## src/rtl/lcd_bus_monitor.sv

```systemverilog
// Passive HD44780-style 8-bit LCD bus receiver: decodes EN falling-edge writes into
// char/command events and keeps a 2x16 shadow frame with a registered read port.
module lcd_bus_monitor (
    input  logic       clk,
    input  logic       reset,
    input  logic [7:0] lcd_data,
    input  logic       lcd_rs,
    input  logic       lcd_rw,
    input  logic       lcd_en,
    output logic       char_valid,
    output logic [4:0] char_pos,
    output logic [7:0] char_code,
    output logic       cmd_valid,
    output logic [7:0] cmd_code,
    output logic       display_on,
    output logic       busy,
    output logic       err_overrun,
    output logic       err_addr,
    input  logic [4:0] rd_idx,
    output logic [7:0] rd_char
);

    localparam logic [7:0] BLANK = 8'h20;

    typedef enum logic {S_IDLE, S_FILL} state_t;
    typedef enum logic [2:0] {C_NONE, C_CLEAR, C_HOME, C_ENTRY, C_DISP, C_DDRAM} cmd_t;

    logic [1:0] en_sync;
    logic       en_d;
    logic [1:0] rs_sync;
    logic [1:0] rw_sync;
    logic [7:0] data_s1;
    logic [7:0] data_s2;

    state_t     state, next_state;
    logic [4:0] fill_idx, next_fill_idx;
    cmd_t       cmd_kind;

    logic [6:0] addr;
    logic       inc;
    logic [4:0] cur_idx;
    logic       xfer_wr;
    logic       data_wr;
    logic       cmd_wr;
    logic       ddram_ok;

    logic       wr_en;
    logic [4:0] wr_idx;
    logic [7:0] wr_data;
    logic [7:0] shadow [32];

    // All bus pins share one 2-flop chain; en gets a third flop for the falling edge.
    always_ff @(posedge clk or posedge reset) begin
        if (reset) begin
            en_sync <= 2'b00;
            en_d    <= 1'b0;
            rs_sync <= 2'b00;
            rw_sync <= 2'b00;
            data_s1 <= 8'h00;
            data_s2 <= 8'h00;
        end else begin
            // NOTE: non-blocking so each stage captures the previous stage's old value.
            en_sync <= {en_sync[0], lcd_en};
            en_d    <= en_sync[1];
            rs_sync <= {rs_sync[0], lcd_rs};
            rw_sync <= {rw_sync[0], lcd_rw};
            data_s1 <= lcd_data;
            data_s2 <= data_s1;
        end
    end

    assign xfer_wr  = en_d & ~en_sync[1] & ~rw_sync[1];
    assign data_wr  = xfer_wr & (state == S_IDLE) & rs_sync[1];
    assign cmd_wr   = xfer_wr & (state == S_IDLE) & ~rs_sync[1];
    assign cur_idx  = {addr[6], addr[3:0]};
    assign ddram_ok = (data_s2[5:4] == 2'b00);

    always_comb begin
        // NOTE: default first so every path assigns cmd_kind and no latch is inferred.
        cmd_kind = C_NONE;
        casez (data_s2)
            8'b1???_????: cmd_kind = C_DDRAM;
            8'b0000_1???: cmd_kind = C_DISP;
            8'b0000_01??: cmd_kind = C_ENTRY;
            8'b0000_001?: cmd_kind = C_HOME;
            8'b0000_0001: cmd_kind = C_CLEAR;
            default:      cmd_kind = C_NONE;
        endcase
    end

    // Cursor step with line wrap: 0x0F<->0x40 and 0x4F<->0x00.
    function automatic logic [6:0] step_addr(input logic [6:0] a, input logic up);
        if (up)
            step_addr = (a[3:0] == 4'hF) ? {~a[6], 6'h00} : a + 7'd1;
        else
            step_addr = (a[3:0] == 4'h0) ? {~a[6], 6'h0F} : a - 7'd1;
    endfunction

    always_ff @(posedge clk or posedge reset) begin
        if (reset) begin
            state    <= S_FILL;
            fill_idx <= 5'd0;
            busy     <= 1'b0;
        end else begin
            state    <= next_state;
            fill_idx <= next_fill_idx;
            busy     <= (next_state == S_FILL);
        end
    end

    always_comb begin
        next_state    = state;
        next_fill_idx = fill_idx;
        wr_en         = 1'b0;
        wr_idx        = cur_idx;
        wr_data       = data_s2;
        case (state)
            S_IDLE: begin
                if (cmd_wr && cmd_kind == C_CLEAR) begin
                    next_state    = S_FILL;
                    next_fill_idx = 5'd0;
                end else if (data_wr) begin
                    wr_en = 1'b1;
                end
            end
            S_FILL: begin
                wr_en         = 1'b1;
                wr_idx        = fill_idx;
                wr_data       = BLANK;
                next_fill_idx = fill_idx + 5'd1;
                if (fill_idx == 5'd31)
                    next_state = S_IDLE;
            end
            default: next_state = S_IDLE;
        endcase
    end

    always_ff @(posedge clk or posedge reset) begin
        if (reset) begin
            addr        <= 7'h00;
            inc         <= 1'b1;
            display_on  <= 1'b0;
            err_overrun <= 1'b0;
            err_addr    <= 1'b0;
            char_valid  <= 1'b0;
            char_pos    <= 5'd0;
            char_code   <= 8'h00;
            cmd_valid   <= 1'b0;
            cmd_code    <= 8'h00;
        end else begin
            char_valid <= data_wr;
            cmd_valid  <= cmd_wr;
            if (xfer_wr && state == S_FILL)
                err_overrun <= 1'b1;
            if (data_wr) begin
                char_pos  <= cur_idx;
                char_code <= data_s2;
                addr      <= step_addr(addr, inc);
            end
            if (cmd_wr) begin
                cmd_code <= data_s2;
                case (cmd_kind)
                    C_CLEAR: begin
                        addr <= 7'h00;
                        inc  <= 1'b1;
                    end
                    C_HOME:  addr <= 7'h00;
                    C_ENTRY: inc <= data_s2[1];
                    C_DISP:  display_on <= data_s2[2];
                    C_DDRAM: begin
                        if (ddram_ok) begin
                            addr <= data_s2[6:0];
                        end else begin
                            err_addr <= 1'b1;
                            addr     <= 7'h00;
                        end
                    end
                    default: ;
                endcase
            end
        end
    end

    // NOTE: the shadow array has no reset; the FILL pass after reset initialises it.
    always_ff @(posedge clk) begin
        if (wr_en)
            shadow[wr_idx] <= wr_data;
    end

    // Write-first: a write landing on the read index this cycle is forwarded.
    always_ff @(posedge clk or posedge reset) begin
        if (reset)
            rd_char <= 8'h00;
        else
            rd_char <= (wr_en && wr_idx == rd_idx) ? wr_data : shadow[rd_idx];
    end

endmodule
```

## config.mk

```make
export PLATFORM = asap7
export DESIGN_NAME = lcd_bus_monitor
export DESIGN_NICKNAME = d
export VERILOG_FILES = /design/src/rtl/lcd_bus_monitor.sv
export SDC_FILE = /design/constraint.sdc
export NUM_CORES = 1
export LEC_CHECK = 0
export BUFFER_PORTS_ARGS = -buffer_cell BUFx2_ASAP7_75t_R
export CORE_AREA = 1 1 26.4 26.6
export CORNER = TC
export DETAILED_ROUTE_END_ITERATION = 6
export DIE_AREA = 0 0 27.4 27.6
export GPL_TIMING_DRIVEN = 0
export PLACE_DENSITY_LB_ADDON = 0.12
export RECOVER_POWER = 100
export REMOVE_ABC_BUFFERS = 1
export SETUP_SLACK_MARGIN = 50.0
export SYNTH_ARGS = -nofsm -noshare
export SYNTH_HDL_FRONTEND = slang
export SYNTH_SLANG_ARGS = --single-unit
```

## constraint.sdc

```tcl
# times in ps, capacitances in fF
create_clock -name clk -period 400 [get_ports clk]
set_input_delay 40 -clock clk [delete_from_list [all_inputs] [get_ports clk]]
set_output_delay 40 -clock clk [all_outputs]
set_load 1 [all_outputs]
```

# Word-level counts from Yosys, hierarchy flattened
# Memories as Yosys holds them, arrays and structs flattened. A register that Yosys moved wholly into a read port is not among the register bits.
# Cells that the tools add are included.
# W data, S select, Z words.
dict set report totals {
  ff_bits 64
  latch_bits 0
  ram_bits 256
  romBits 0
  input_bits 18
  output_inout_bits 35
  elab_cells 76
  mem_count 1
}
dict set report op_classes {
  addsub 3
  mul 0
  div_mod_pow 0
  magnitude_cmp 0
  n_eq_ne 12
  shifts 0
  mux 21
  bitwise_logic 11
  reduce_logical 9
}
# memory depth word_bits rd rd_ports_with_merged_regs write_ports line
set mem_list {}
lappend mem_list {shadow 32 8 1 1 1 50} ;# logic [7:0] shadow [32];
# op n
set op_table {}
lappend op_table {{$mux W7} 6}
lappend op_table {{$pmux W3 S5} 1}
lappend op_table {{$pmux W7 S2} 1}
lappend op_table {{$mux W5} 2}
lappend op_table {{$pmux W5 S2} 1}
lappend op_table {{$eq A8 B1 Y1 const B} 1}
lappend op_table {{$mux W8} 1}
lappend op_table {{$add A7 B1 Y7 const B} 1}
lappend op_table {{$eq A7 B1 Y1 const B} 1}
lappend op_table {{$sub A7 B1 Y7 const B} 1}
lappend op_table {{$eq A3 B2 Y1 const B} 2}
lappend op_table {{$eq A3 B3 Y1 const B} 2}
lappend op_table {{$eq A6 B1 Y1 const B} 1}
lappend op_table {{$mux W1} 6}
lappend op_table {{$not A1 Y1} 6}
lappend op_table {{$pmux W1 S2} 3}
lappend op_table {{$add A5 B1 Y5 const B} 1}
lappend op_table {{$and A1 B1 Y1} 5}
lappend op_table {{$eq A5 B1 Y1 const B} 1}
lappend op_table {{$eq A5 B5 Y1 const B} 1}
lappend op_table {{$eq A4 B4 Y1 const B} 1}
lappend op_table {{$logic_not A4 Y1} 1}
lappend op_table {{$reduce_and A2 Y1} 2}
lappend op_table {{$eq A3 B1 Y1 const B} 1}
lappend op_table {{other kinds (6)} 7}

# Longest topological paths before layout
# Gate-level depths: netlist (run 1).
dict set report logic_depth {
  ltp_word 10
  mapped_depth 10
  depth_no_buf 7
}

# Worst setup path before layout (run 1)
# Ideal clock, no wire load.
dict set report synth_path {
  kind {reg2reg}
  startpoint {register state}
  endpoint {memory shadow[1][5]}
  setup_time_ps 19.5
  arrival_ps 316.6
  required_time_ps 380.5
  setup_slack_ps 63.9
  path_stages_with_launch 9
  n_path_buf 2
  period_less_slack_ps 336.1
  cell_sequence {DFFASRHQNx1 > INVx3 > OR5x2 > OA33x2 > OR2x2 > BUFx3 > BUFx3 > NAND2x1 > OA21x2}
}
dict set report synth_between {
  elab_chain_cells 8
  word_cells_on_any_way 12
  classes_between {mux (7); bitwise (4); reduce/logical (1)}
}
# item line
set synth_lines {}
lappend synth_lines {{from (decl)} 35} ;# state_t state, next_state;
lappend synth_lines {{from (signal assigned)} 105} ;# state <= next_state;
lappend synth_lines {{$not A1 Y1} --}
lappend synth_lines {{$and A1 B1 Y1} {73, 74}}
lappend synth_lines {{$and A1 B1 Y1 (on tied branches)} {73, 74}}
lappend synth_lines {{$mux W1 or $logic_and A1 B1 Y1 (tied branches)} {122, 119}}
lappend synth_lines {{$mux W1} 119} ;# if (cmd_wr && cmd_kind == C_CLEAR) begin
lappend synth_lines {{$pmux W1 S2} 117} ;# case (state)
lappend synth_lines {{$mux W1} 186} ;# if (wr_en)
lappend synth_lines {{$mux W1 (implied by the code)} 187} ;# shadow[wr_idx] <= wr_data;
lappend synth_lines {{to (decl)} 50}
# Parallel ways exist; a longest one is shown, timed or not.

# Final worst setup path (run 1)
dict set report layout_path {
  startpoint {register state}
  endpoint {memory shadow[6][1]}
}
# The elaborated chain is that of the path after synthesis.

==> summary.txt, run 1 <==
Status
  – Status: completed

Clock network
  – CTS tree: done
  – CTS Buf Count: 20
  – Clock-pin slew on the worst setup and hold paths: 17 ps
  – Root Driver: BUFx8
  – Sink Count: 326
  – H-tree Lvls: 1
  – CTS max path bufs: 3
  – Clk Latency, worst-skew pair: 92 ps

Critical path
  – R2R depth: 8
  – FF-to-FF setup slack: 29 ps
  – Crit start category: flop
  – Reg2Reg Launch Point: state
  – Critical path class: flop to flop
  – CP Capture Type: flop
  – R2r endpoint: shadow[6][1]
  – Worst endpoint required time: slightly below 500 ps
  – Crit path DAT: 451 ps
  – Worst-path maximum fanout: 13

Floorplanning
  – # IOs: 53
  – DIE WIDTH: approximately 27 um
  – Area of the core: approximately 640 um2
  – Initial Util: between 30% and 40%
  – Die area: about 760 um2
  – Std cell rows: 94
  – Die Height: 27.6 um

Power
  – Pwr Density: 12800 nW/um2
  – Maximum vdd drop: 0.00369 V
  – Pleak: approximately 0.22 uW

Worst hold path
  – Hold Startpoint: lcd_data[0]
  – WHS Path Cells: 5
  – Worst hold path endpoint: data_s1[0]
  – Hold crit path type: input port to flop

Cells and area
  – Share of cells above drive strength 1: around 29%
  – Final nets: 1870
  – Area Growth Syn to Fin: 11.4%
  – Commonest non-fill, non-tap cells in the layout: DFFHQNx1, NAND2x1, INVx1, AO21x1, NOR2x1
  – Commonest non-fill, non-tap cell in the layout: DFFHQNx1
  – Post-layout util: 38.7%
  – Final instance area: 248 um2
  – # diodes: 0

STA
  – Setup violators final: 0
  – Worst Tran Pin Value: 189 ps
  – Final max-slew violation count: 0
  – RSZ-0062 raised after global routing: true
  – Final Cycle Share: approximately 93%
  – Fmax: 2700 MHz
  – Max-slew headroom: between 40% and 50%
  – Final hold viol count: 0
  – Setup Skew: approximately 9.6 ps
  – Min cycle time layout: approximately 370 ps

Detailed routing
  – Post-DR vias/cell: around 7.4
  – Routed len/inst: 2.73 um
  – # DRC: 0
  – Number of DRC markers in iteration 0: roughly 380
  – Antenna-violating nets left: 0
  – TritonRoute pass-1 iters: 4
  – Vias: 15600
  – Routed WL: 5740 um

Placed design
  – Gpl congestion: 0.551
  – # port buffers: 52
  – Final HPWL DP: 3360 um
  – Post-DP Area: 230 um2

Yosys
  – Seq cells post-synth: 326
  – Post-synth top area cell: DFFHQNx1
  – Post-synth cell types: 36
  – Synthesized area: 223 um2
  – Syn Inst Count: 1702
  – Yosys warns: 1
  – Avg Inst Size Synth: 0.131 um2
  – Yosys top cell area share: about a third
  – Top post-synthesis cells by area: DFFHQNx1, DFFASRHQNx1, NAND2x1
  – Register area share after synthesis: 45.4%

Global route
  – Largest net degree at the start of global routing: between 50 and 60
  – GR Overflow Total: 0
  – Vias in the first global route: 13400
  – Total track usage: under 10%
  – First-pass GRT wire length: 8210 um

Flow run
  – Max cap viols: 0
worst max-delay path, stage by stage, from the launching register on:
cell         delay (ps)
DFFASRHQNx1          60
BUFx2                42
AND2x2               36
AO21x1               48
OR3x1                81
NOR2x2               20
BUFx6f               27
NOR2x1               13
AO21x1               23
worst max-delay path by stage:
stage,startpoint,end,slack [ps],cells past startpoint
after floorplan,state,shadow[17][2],-72,5
after global placement,rd_idx[1],rd_char[0],-736,7
after detailed placement,state,shadow[17][5],-183,5
after CTS,addr[1],shadow[2][1],50,7
after global routing,state,shadow[6][1],21,8
final,state,shadow[6][1],29,8
state kept, by name, summed over array words and instances, names as in the netlist, 2 cells and up:
name       count
rs_sync        2
en_sync        2
data_s2        8
data_s1        8
char_pos       5
fill_idx       5
rd_char        8
shadow       256
addr           5
char_code      8
rw_sync        2
cmd_code       8
layout make-up:
type                            count  area, um2
Tie cell                           70       3.06
Fill cell                        3226        394
Timing Repair Buffer              179       17.0
Sequential cell                   326        101
Clock buffer                       30       7.25
Clock inverter                      5      0.365
Timing Repair inverter              1     0.0437
Tap cell                          236       6.88
Inverter                          190       8.57
Multi-Input combinational cell   1064        104
logic make-up (layout without fill, tap and decap cells):
group           Yosys count  after routing  synth area share, %
compound gates          469            473                 21.9
simple gates            572            576                 23.2
buf+inv                 319            405                 8.38
flops                   326            326                 45.4
xor+xnor                 15             15                 1.08
other cells               1             70               0.0196
report_power, final:
| part | internal [uW] | switching (uW) |
|---|---|---|
| sequential | 1410 | 175 |
| combinational | 466 | 400 |
| clock | 378 | 349 |
through the flow:
| step | cells | TNS, ps | setup WS, ps | total power [uW] | hold WS [ps] |
|---|---|---|---|---|---|
| after floorplan | 1642 | -8318 | -72.5 | 2260 | 29.6 |
| after global placement | 1930 | -34497 | -736 | 2400 | 45.5 |
| after detailed placement | 1940 | -29898 | -183 | 2410 | 45.5 |
| after CTS | 2069 | 0 | 50.2 | 3190 | 4.11 |
| after global routing | 2101 | 0 | 21.3 | 3280 | 9.92 |
| final | 2101 | 0 | 29.0 | 3180 | 16.3 |
cell usage after synthesis:
cell type	number
AOI21x1	12
AO32x1	9
OR5x1	13
AND5x1	3
AO33x2	9
XOR2x2	4
OA33x2	1
INVx1	187
INVx3	2
DFFHQNx1	256
NOR2x1	153
AND3x1	16
AND2x4	16
INVx2	1
OR3x1	89
OR5x2	1
OAI22x1	3
AO221x1	1
BUFx4f	16
BUFx2	103
AOI22x1	1
OR2x2	3
AND2x2	23
NAND2x1	237
AO21x1	152
OA21x2	122
OA211x2	111
TIEHIx1	1
XNOR2x2	11
OR4x1	13
OAI21x1	48
DFFASRHQNx1	70
NAND3x1	1
BUFx3	9
AND4x1	4
BUFx6f	1
per-layer routing:
layer	vias up	track usage (%)	routed length [um]
M5	0	1.50	108
M1	5873	-	-
M3	698	17.1	2690
M6	0	0	0
M2	8973	22.7	2560
M7	-	0	0
M4	80	1.50	373
repair_timing:
item	in CTS	in global routing
hold buffers	47	0
gates resized for setup	32	11
setup buffers	42	26
endpoints found under the setup margin	299	115
cloned	5	6
endpoints found under the hold margin	25	0
pin swaps	11	12
(Power assumes the default switching activity.)
==> run 2: changes to the inputs <==
--- a/config.mk
+++ b/config.mk
@@ -6,13 +6,12 @@
 export NUM_CORES = 1
 export LEC_CHECK = 0
 export BUFFER_PORTS_ARGS = -buffer_cell BUFx2_ASAP7_75t_R
-export CORE_AREA = 1 1 26.4 26.6
+export CORE_AREA = 1.2 1.2 26.6 26.8
 export CORNER = TC
 export DETAILED_ROUTE_END_ITERATION = 6
-export DIE_AREA = 0 0 27.4 27.6
+export DIE_AREA = 0 0 27.8 28
 export GPL_TIMING_DRIVEN = 0
 export PLACE_DENSITY_LB_ADDON = 0.12
-export RECOVER_POWER = 100
 export REMOVE_ABC_BUFFERS = 1
 export SETUP_SLACK_MARGIN = 50.0
 export SYNTH_ARGS = -nofsm -noshare
==> summary.txt, run 2 (synthesis results as in run 1) <==
Worst hold path
  – Hold crit path type: input port to flop (unchanged)

Power
  – Reg power frac: 49.1% (was 49.9%)
  – Maximum vdd drop: 0.00373 V (was 0.00369 V)
  – Gate power share: 27.8% (was 27.2%)
  – P_sw: 936 uW (was 925 uW)
  – Pwr Total: 3240 uW (was 3180 uW)
  – Pleak: 0.231 uW (was 0.219 uW)
  – Sw Share: 28.9% (was 29.1%)
  – Pwr Density: 12800 nW/um2 (about the same)
  – P_int: 2300 uW (was 2260 uW)
  – Clock power share: 23.1% (was 22.9%)

Floorplanning
  – Die area: 778 um2 (was 756 um2)
  – Std cell rows: 94 (unchanged)
  – DIE WIDTH: 27.8 um (was 27.4 um)
  – Area of the core: 643 um2 (unchanged)
  – Die Height: 28 um (was 27.6 um)
  – Initial Util: 34.7% (unchanged)
  – # IOs: 53 (unchanged)

STA
  – Final hold viol count: 0 (unchanged)
  – Max-slew headroom: 41.7% (was 41.1%)
  – Setup violators final: 0 (unchanged)
  – WHS: 16.4 ps (was 16.3 ps)
  – Worst Tran Pin Value: 187 ps (was 189 ps)
  – Final Cycle Share: 88.5% (was 92.7%)
  – Min cycle time layout: 354 ps (was 371 ps)
  – Fmax: 2820 MHz (was 2700 MHz)
  – Setup Skew: 9.94 ps (was 9.59 ps)
  – RSZ-0062 raised after global routing: true (unchanged)
  – Final max-slew violation count: 0 (unchanged)

Detailed routing
  – Routed WL: 5710 um (was 5740 um)
  – Routed len/inst: 2.69 um (was 2.73 um)
  – Antenna-violating nets left: 0 (unchanged)
  – Number of DRC markers in iteration 0: 309 (was 383)
  – Post-DR vias/cell: 7.36 (was 7.44)
  – Vias: 15600 (about the same)
  – TritonRoute pass-1 iters: 4 (unchanged)
  – # DRC: 0 (unchanged)

Cells and area
  – Commonest non-fill, non-tap cell in the layout: DFFHQNx1 (unchanged)
  – Max reg flops: 256 (unchanged)
  – Area Growth Syn to Fin: 13.7% (was 11.4%)
  – Commonest non-fill, non-tap cells in the layout: DFFHQNx1, NAND2x1, INVx1, AO21x1, NOR2x1 (unchanged)
  – Final nets: 1887 (was 1870)
  – # diodes: 0 (unchanged)
  – Top reg by flops: shadow (unchanged)
  – Share of cells above drive strength 1: 30.9% (was 29.1%)

Flow run
  – Max cap viols: 0 (unchanged)

Global route
  – First-pass GRT wire length: 8170 um (was 8210 um)
  – Vias in the first global route: 13400 (about the same)
  – Largest net degree at the start of global routing: 62 (was 58)
  – GR Overflow Total: 0 (unchanged)
  – Total track usage: 8.45% (was 8.76%)

Clock network
  – CTS tree: done (unchanged)
  – Clk Latency, worst-skew pair: 91 ps (was 92 ps)
  – H-tree Lvls: 1 (unchanged)
  – CTS Buf Count: 20 (unchanged)
  – Clock-pin slew on the worst setup and hold paths: 17 ps (about the same)
  – Root Driver: BUFx8 (unchanged)
  – Sink Count: 326 (unchanged)
  – CTS max path bufs: 3 (unchanged)

Placed design
  – Final HPWL DP: 3380 um (was 3360 um)
  – Gpl congestion: 0.553 (was 0.551)
  – # port buffers: 52 (unchanged)

Critical path
  – CP Capture Type: flop (unchanged)
  – Critical path class: flop to flop (unchanged)
  – Crit start category: flop (unchanged)
  – Worst-path maximum fanout: 5 (was 13)
  – Worst endpoint required time: 483 ps (was 480 ps)
  – Crit path DAT: 437 ps (was 451 ps)

Status
  – Status: completed (unchanged)
[run 2: power groups by stage]
stage | sequential [uW] | clock, uW | combinational [uW]
4_1_cts | 1590 | 759 | 867
6_report | 1590 | 748 | 899
2_1_floorplan | 1610 | 0 | 655
3_3_place_gp | 1620 | 0 | 779
3_5_place_dp | 1620 | 0 | 789
5_1_grt | 1610 | 787 | 942
[run 2: worst paths after layout]
check | from | to | slack (ps) | cells after the start
worst max-delay path | state | rd_char[1] | 46 | 9
worst min-delay path | lcd_data[6] | data_s1[6] | 16 | 5
worst max register to register | state | rd_char[1] | 46 | 9
worst min register to register | data_s1[0] | data_s2[0] | 44 | 1
max in group asynchronous | reset | char_code[3] | 299 | 6
min in group asynchronous | reset | data_s1[2] | 19 | 5
[run 2: critical path: stages, from the launching register on]
cell and delay (ps):
DFFASRHQNx1 67, BUFx3 28, BUFx6f 19, AND2x4 20
AOI21x1 17, XNOR2x2 41, OR5x2 66, BUFx6f 26
AND3x4 25, AO32x1 34
[run 2: per-stage QoR]
stage	instances	TNS, ps	utilization, %	cell area [um2]	worst slack, ps
detailed placement	1940	-29571	35.7	230	-177
global placement	1930	-34186	35.2	226	-719
CTS	2084	0	38.8	249	49.6
global route	2119	0	39.5	254	40.1
finish	2119	0	39.5	254	46.0
floorplan	1642	-8318	-	216	-72.5
[run 2: final cells by class]
type / instances / area, um2
clock buffer: 32 / 7.70
clock inverter: 4 / 0.262
fill: 3255 / 389
inverter: 190 / 8.53
multi-input combinational: 1065 / 106
sequential: 326 / 101
tap: 236 / 6.88
tie: 70 / 3.06
timing repair buffer: 195 / 19.7
timing repair inverter: 1 / 0.0875
[run 2: routing by layer]
metal	part of all wire, %	global-route usage, %	wire (um)
M7	0	0	0
M6	0	0	0
M5	1.5	1.09	86
M4	7.4	2.05	423
M3	47	16.6	2670
M2	44	21.4	2530
[run 2: timing repair]
item                                    CTS  global route
hold buffers                             48             0
pin swaps                                18            22
resized for setup                        43            14
gates cloned                              8             3
endpoints found under the setup margin  299           181
endpoints found under the hold margin    28             0
setup buffers                            52            32
==> run 3: changes to the inputs <==
==> constraint.sdc (replaced) <==
# times in ps, capacitances in fF
create_clock -name clk -period 350 [get_ports clk]
set_input_delay 35 -clock clk [delete_from_list [all_inputs] [get_ports clk]]
set_output_delay 35 -clock clk [all_outputs]
set_load 1 [all_outputs]
==> summary.txt, run 3 (synthesis results as in run 1) <==
Cells and area
  – Max reg flops: 256 (unchanged)
  – Sequential Area: 101 um2 (unchanged)
  – Area Growth Syn to Fin: 21.9% (was 13.7%)
  – Post-layout util: 42.3% (was 39.5%)
  – Commonest non-fill, non-tap cell in the layout: DFFHQNx1 (unchanged)
  – Top reg by flops: shadow (unchanged)
  – Final nets: 1977 (was 1887)
  – Layout fillers: 3327 (was 3255)
  – Share of cells above drive strength 1: 38.6% (was 30.9%)
  – Area taken by multi-input logic gates: 116 um2 (was 106 um2)
  – Commonest non-fill, non-tap cells in the layout: DFFHQNx1, NAND2x1, INVx1, AO21x1, OA21x2 (was DFFHQNx1, NAND2x1, INVx1, AO21x1, NOR2x1)
  – # diodes: 0 (unchanged)

Critical path
  – R2R depth: 9 (unchanged)
  – CP Capture Type: flop (unchanged)
  – Crit-path leading delay family: simple AND/OR/NAND/NOR gates (unchanged)
  – R2r endpoint: rd_char[1] (unchanged)
  – Worst Path Buf+Inv: 3 (unchanged)
  – Crit-path most repeated cell: BUFx6f (unchanged)
  – FF-to-FF setup slack: -7 ps (was 46 ps)
  – Worst endpoint required time: 433 ps (was 483 ps)
  – Crit path DAT: 441 ps (was 437 ps)
  – Worst-path maximum fanout: 5 (unchanged)
  – CP max-delay cell: DFFASRHQNx1 (unchanged)
  – Reg2Reg Launch Point: state (unchanged)
  – Crit path cell chain: BUFx3 > BUFx6f > AND2x2 > AOI21x1 > XNOR2x2 > OR5x2 > BUFx6f > AND3x4 > AO32x1 (was BUFx3 > BUFx6f > AND2x4 > AOI21x1 > XNOR2x2 > OR5x2 > BUFx6f > AND3x4 > AO32x1)
  – Slowest cell delay on critical path: 67 ps (about the same)
  – Critical path class: flop to flop (unchanged)
  – Crit path launch: state (unchanged)
  – Crit start category: flop (unchanged)

Detailed routing
  – Routed WL: 6250 um (was 5710 um)
  – TritonRoute pass-1 iters: 5 (was 4)
  – Antenna-violating nets left: 0 (unchanged)
  – Post-DR vias/cell: 7.50 (was 7.36)
  – Number of DRC markers in iteration 0: 378 (was 309)
  – Routed len/inst: 2.83 um (was 2.69 um)
  – # DRC: 0 (unchanged)
  – Vias: 16600 (was 15600)

Status
  – Failing checks: negative setup slack
  – Status: finished, violations left (was completed)

Floorplanning
  – Initial Util: 34.7% (unchanged)
  – Area of the core: 643 um2 (unchanged)
  – DIE WIDTH: 27.8 um (unchanged)
  – Die area: 778 um2 (unchanged)
  – # IOs: 53 (unchanged)
  – Std cell rows: 94 (unchanged)
  – Die Height: 28 um (unchanged)

Clock network
  – Clock-pin slew on the worst setup and hold paths: 17 ps (about the same)
  – CTS Buf Count: 20 (unchanged)
  – H-tree Lvls: 1 (unchanged)
  – Clk Latency, worst-skew pair: 92 ps (was 91 ps)
  – CTS max path bufs: 3 (unchanged)
  – Root Driver: BUFx8 (unchanged)
  – CTS tree: done (unchanged)
  – Sink Count: 326 (unchanged)

Flow run
  – Max cap viols: 0 (unchanged)

STA
  – Max-slew headroom: 37.3% (was 41.7%)
  – Final Cycle Share: 102% (was 88.5%)
  – Worst Tran Pin Value: 201 ps (was 187 ps)
  – Min cycle time layout: 357 ps (was 354 ps)
  – Final hold viol count: 0 (unchanged)
  – Setup violators final: 5 (was 0)
  – Setup ws final: -7.23 ps (was 46.0 ps)
  – Final max-slew violation count: 0 (unchanged)
  – RSZ-0062 raised after global routing: true (unchanged)
  – Fmax: 2800 MHz (was 2820 MHz)
  – WHS: 11.1 ps (was 16.4 ps)
  – Setup Skew: 9.78 ps (was 9.94 ps)

Worst hold path
  – Hold crit path type: input port to flop (unchanged)
  – Worst hold path endpoint: data_s1[6] (unchanged)
  – Hold Startpoint: lcd_data[6] (unchanged)
  – WHS Path Cells: 5 (unchanged)

Placed design
  – Final HPWL DP: 3380 um (unchanged)
  – # port buffers: 52 (unchanged)
  – Gpl congestion: 0.553 (unchanged)

Global route
  – Total track usage: 9.29% (was 8.45%)
  – Vias in the first global route: 14300 (was 13400)
  – GR Overflow Total: 0 (unchanged)
  – Largest net degree at the start of global routing: 62 (unchanged)
  – First-pass GRT wire length: 8930 um (was 8170 um)

Power
  – Pwr Density: 14200 nW/um2 (was 12800 nW/um2)
  – Maximum vdd drop: 0.00443 V (was 0.00373 V)
  – Pleak: 0.267 uW (was 0.231 uW)
## run 3: cell count changes in the layout (fill, tap and decap cells not counted), sizes merged
cell	previous run	this run
NOR2	156	164
BUF	227	291
OA33	4	7
OR3	90	89
AND2	39	55
## run 3: cell type report
type,count,share of cell area [%]
multi-input cells,1091,42.5
repair inverters,1,0.0322
clock buffers,32,2.83
tie cells,70,1.13
flip-flops and latches,326,37.2
well taps,236,2.53
inverters,190,3.15
clock inverters,4,0.0965
repair buffers,259,10.5
## run 3: metrics by stage
step,cells,setup slack (ps),power (uW),area [um2],TNS (ps)
2_1_floorplan,1642,-122,2590,216,-21580
3_3_place_gp,1930,-764,2750,226,-48662
3_5_place_dp,1940,-227,2760,230,-43952
4_1_cts,2179,-0.446,3780,264,-0.446
5_1_grt,2209,-10.5,3960,272,-95.3
6_report,2209,-7.23,3860,272,-11.7
## run 3: worst max path at each step
stage / end / slack, ps / cells past startpoint
CTS: rd_char[1] / -0.4 / 10
global route: rd_char[1] / -10 / 10
finish: rd_char[1] / -7 / 9
global placement: rd_char[0] / -764 / 7
floorplan: shadow[17][2] / -122 / 5
detailed placement: shadow[17][5] / -227 / 5
## run 3: where the power goes
group          switching, uW  leakage [uW]  total, uW  internal (uW)
logic                    520         0.187       1170            647
registers                221        0.0680       1840           1610
clock network            401        0.0120        857            456
## run 3: per-layer routing
metal  track usage [%]  wire length [um]
M2                23.0              2650
M3                18.7              3010
M4                2.33               511
M5                1.16                86
M6                   0                 0
M7                   0                 1
## run 3: timing repair
action                     CTS  global route
setup buffers              116            26
setup endpoints to repair  300           267
cloned                      39             3
gates resized for setup    144            95
hold endpoints to repair    28             1
pin swaps                   64            45
hold buffers                48             1
## run 3: tightest hold or removal path, delay by kind of cell
family | cells | cell delay [ps]
buffers and inverters | 5 | 83
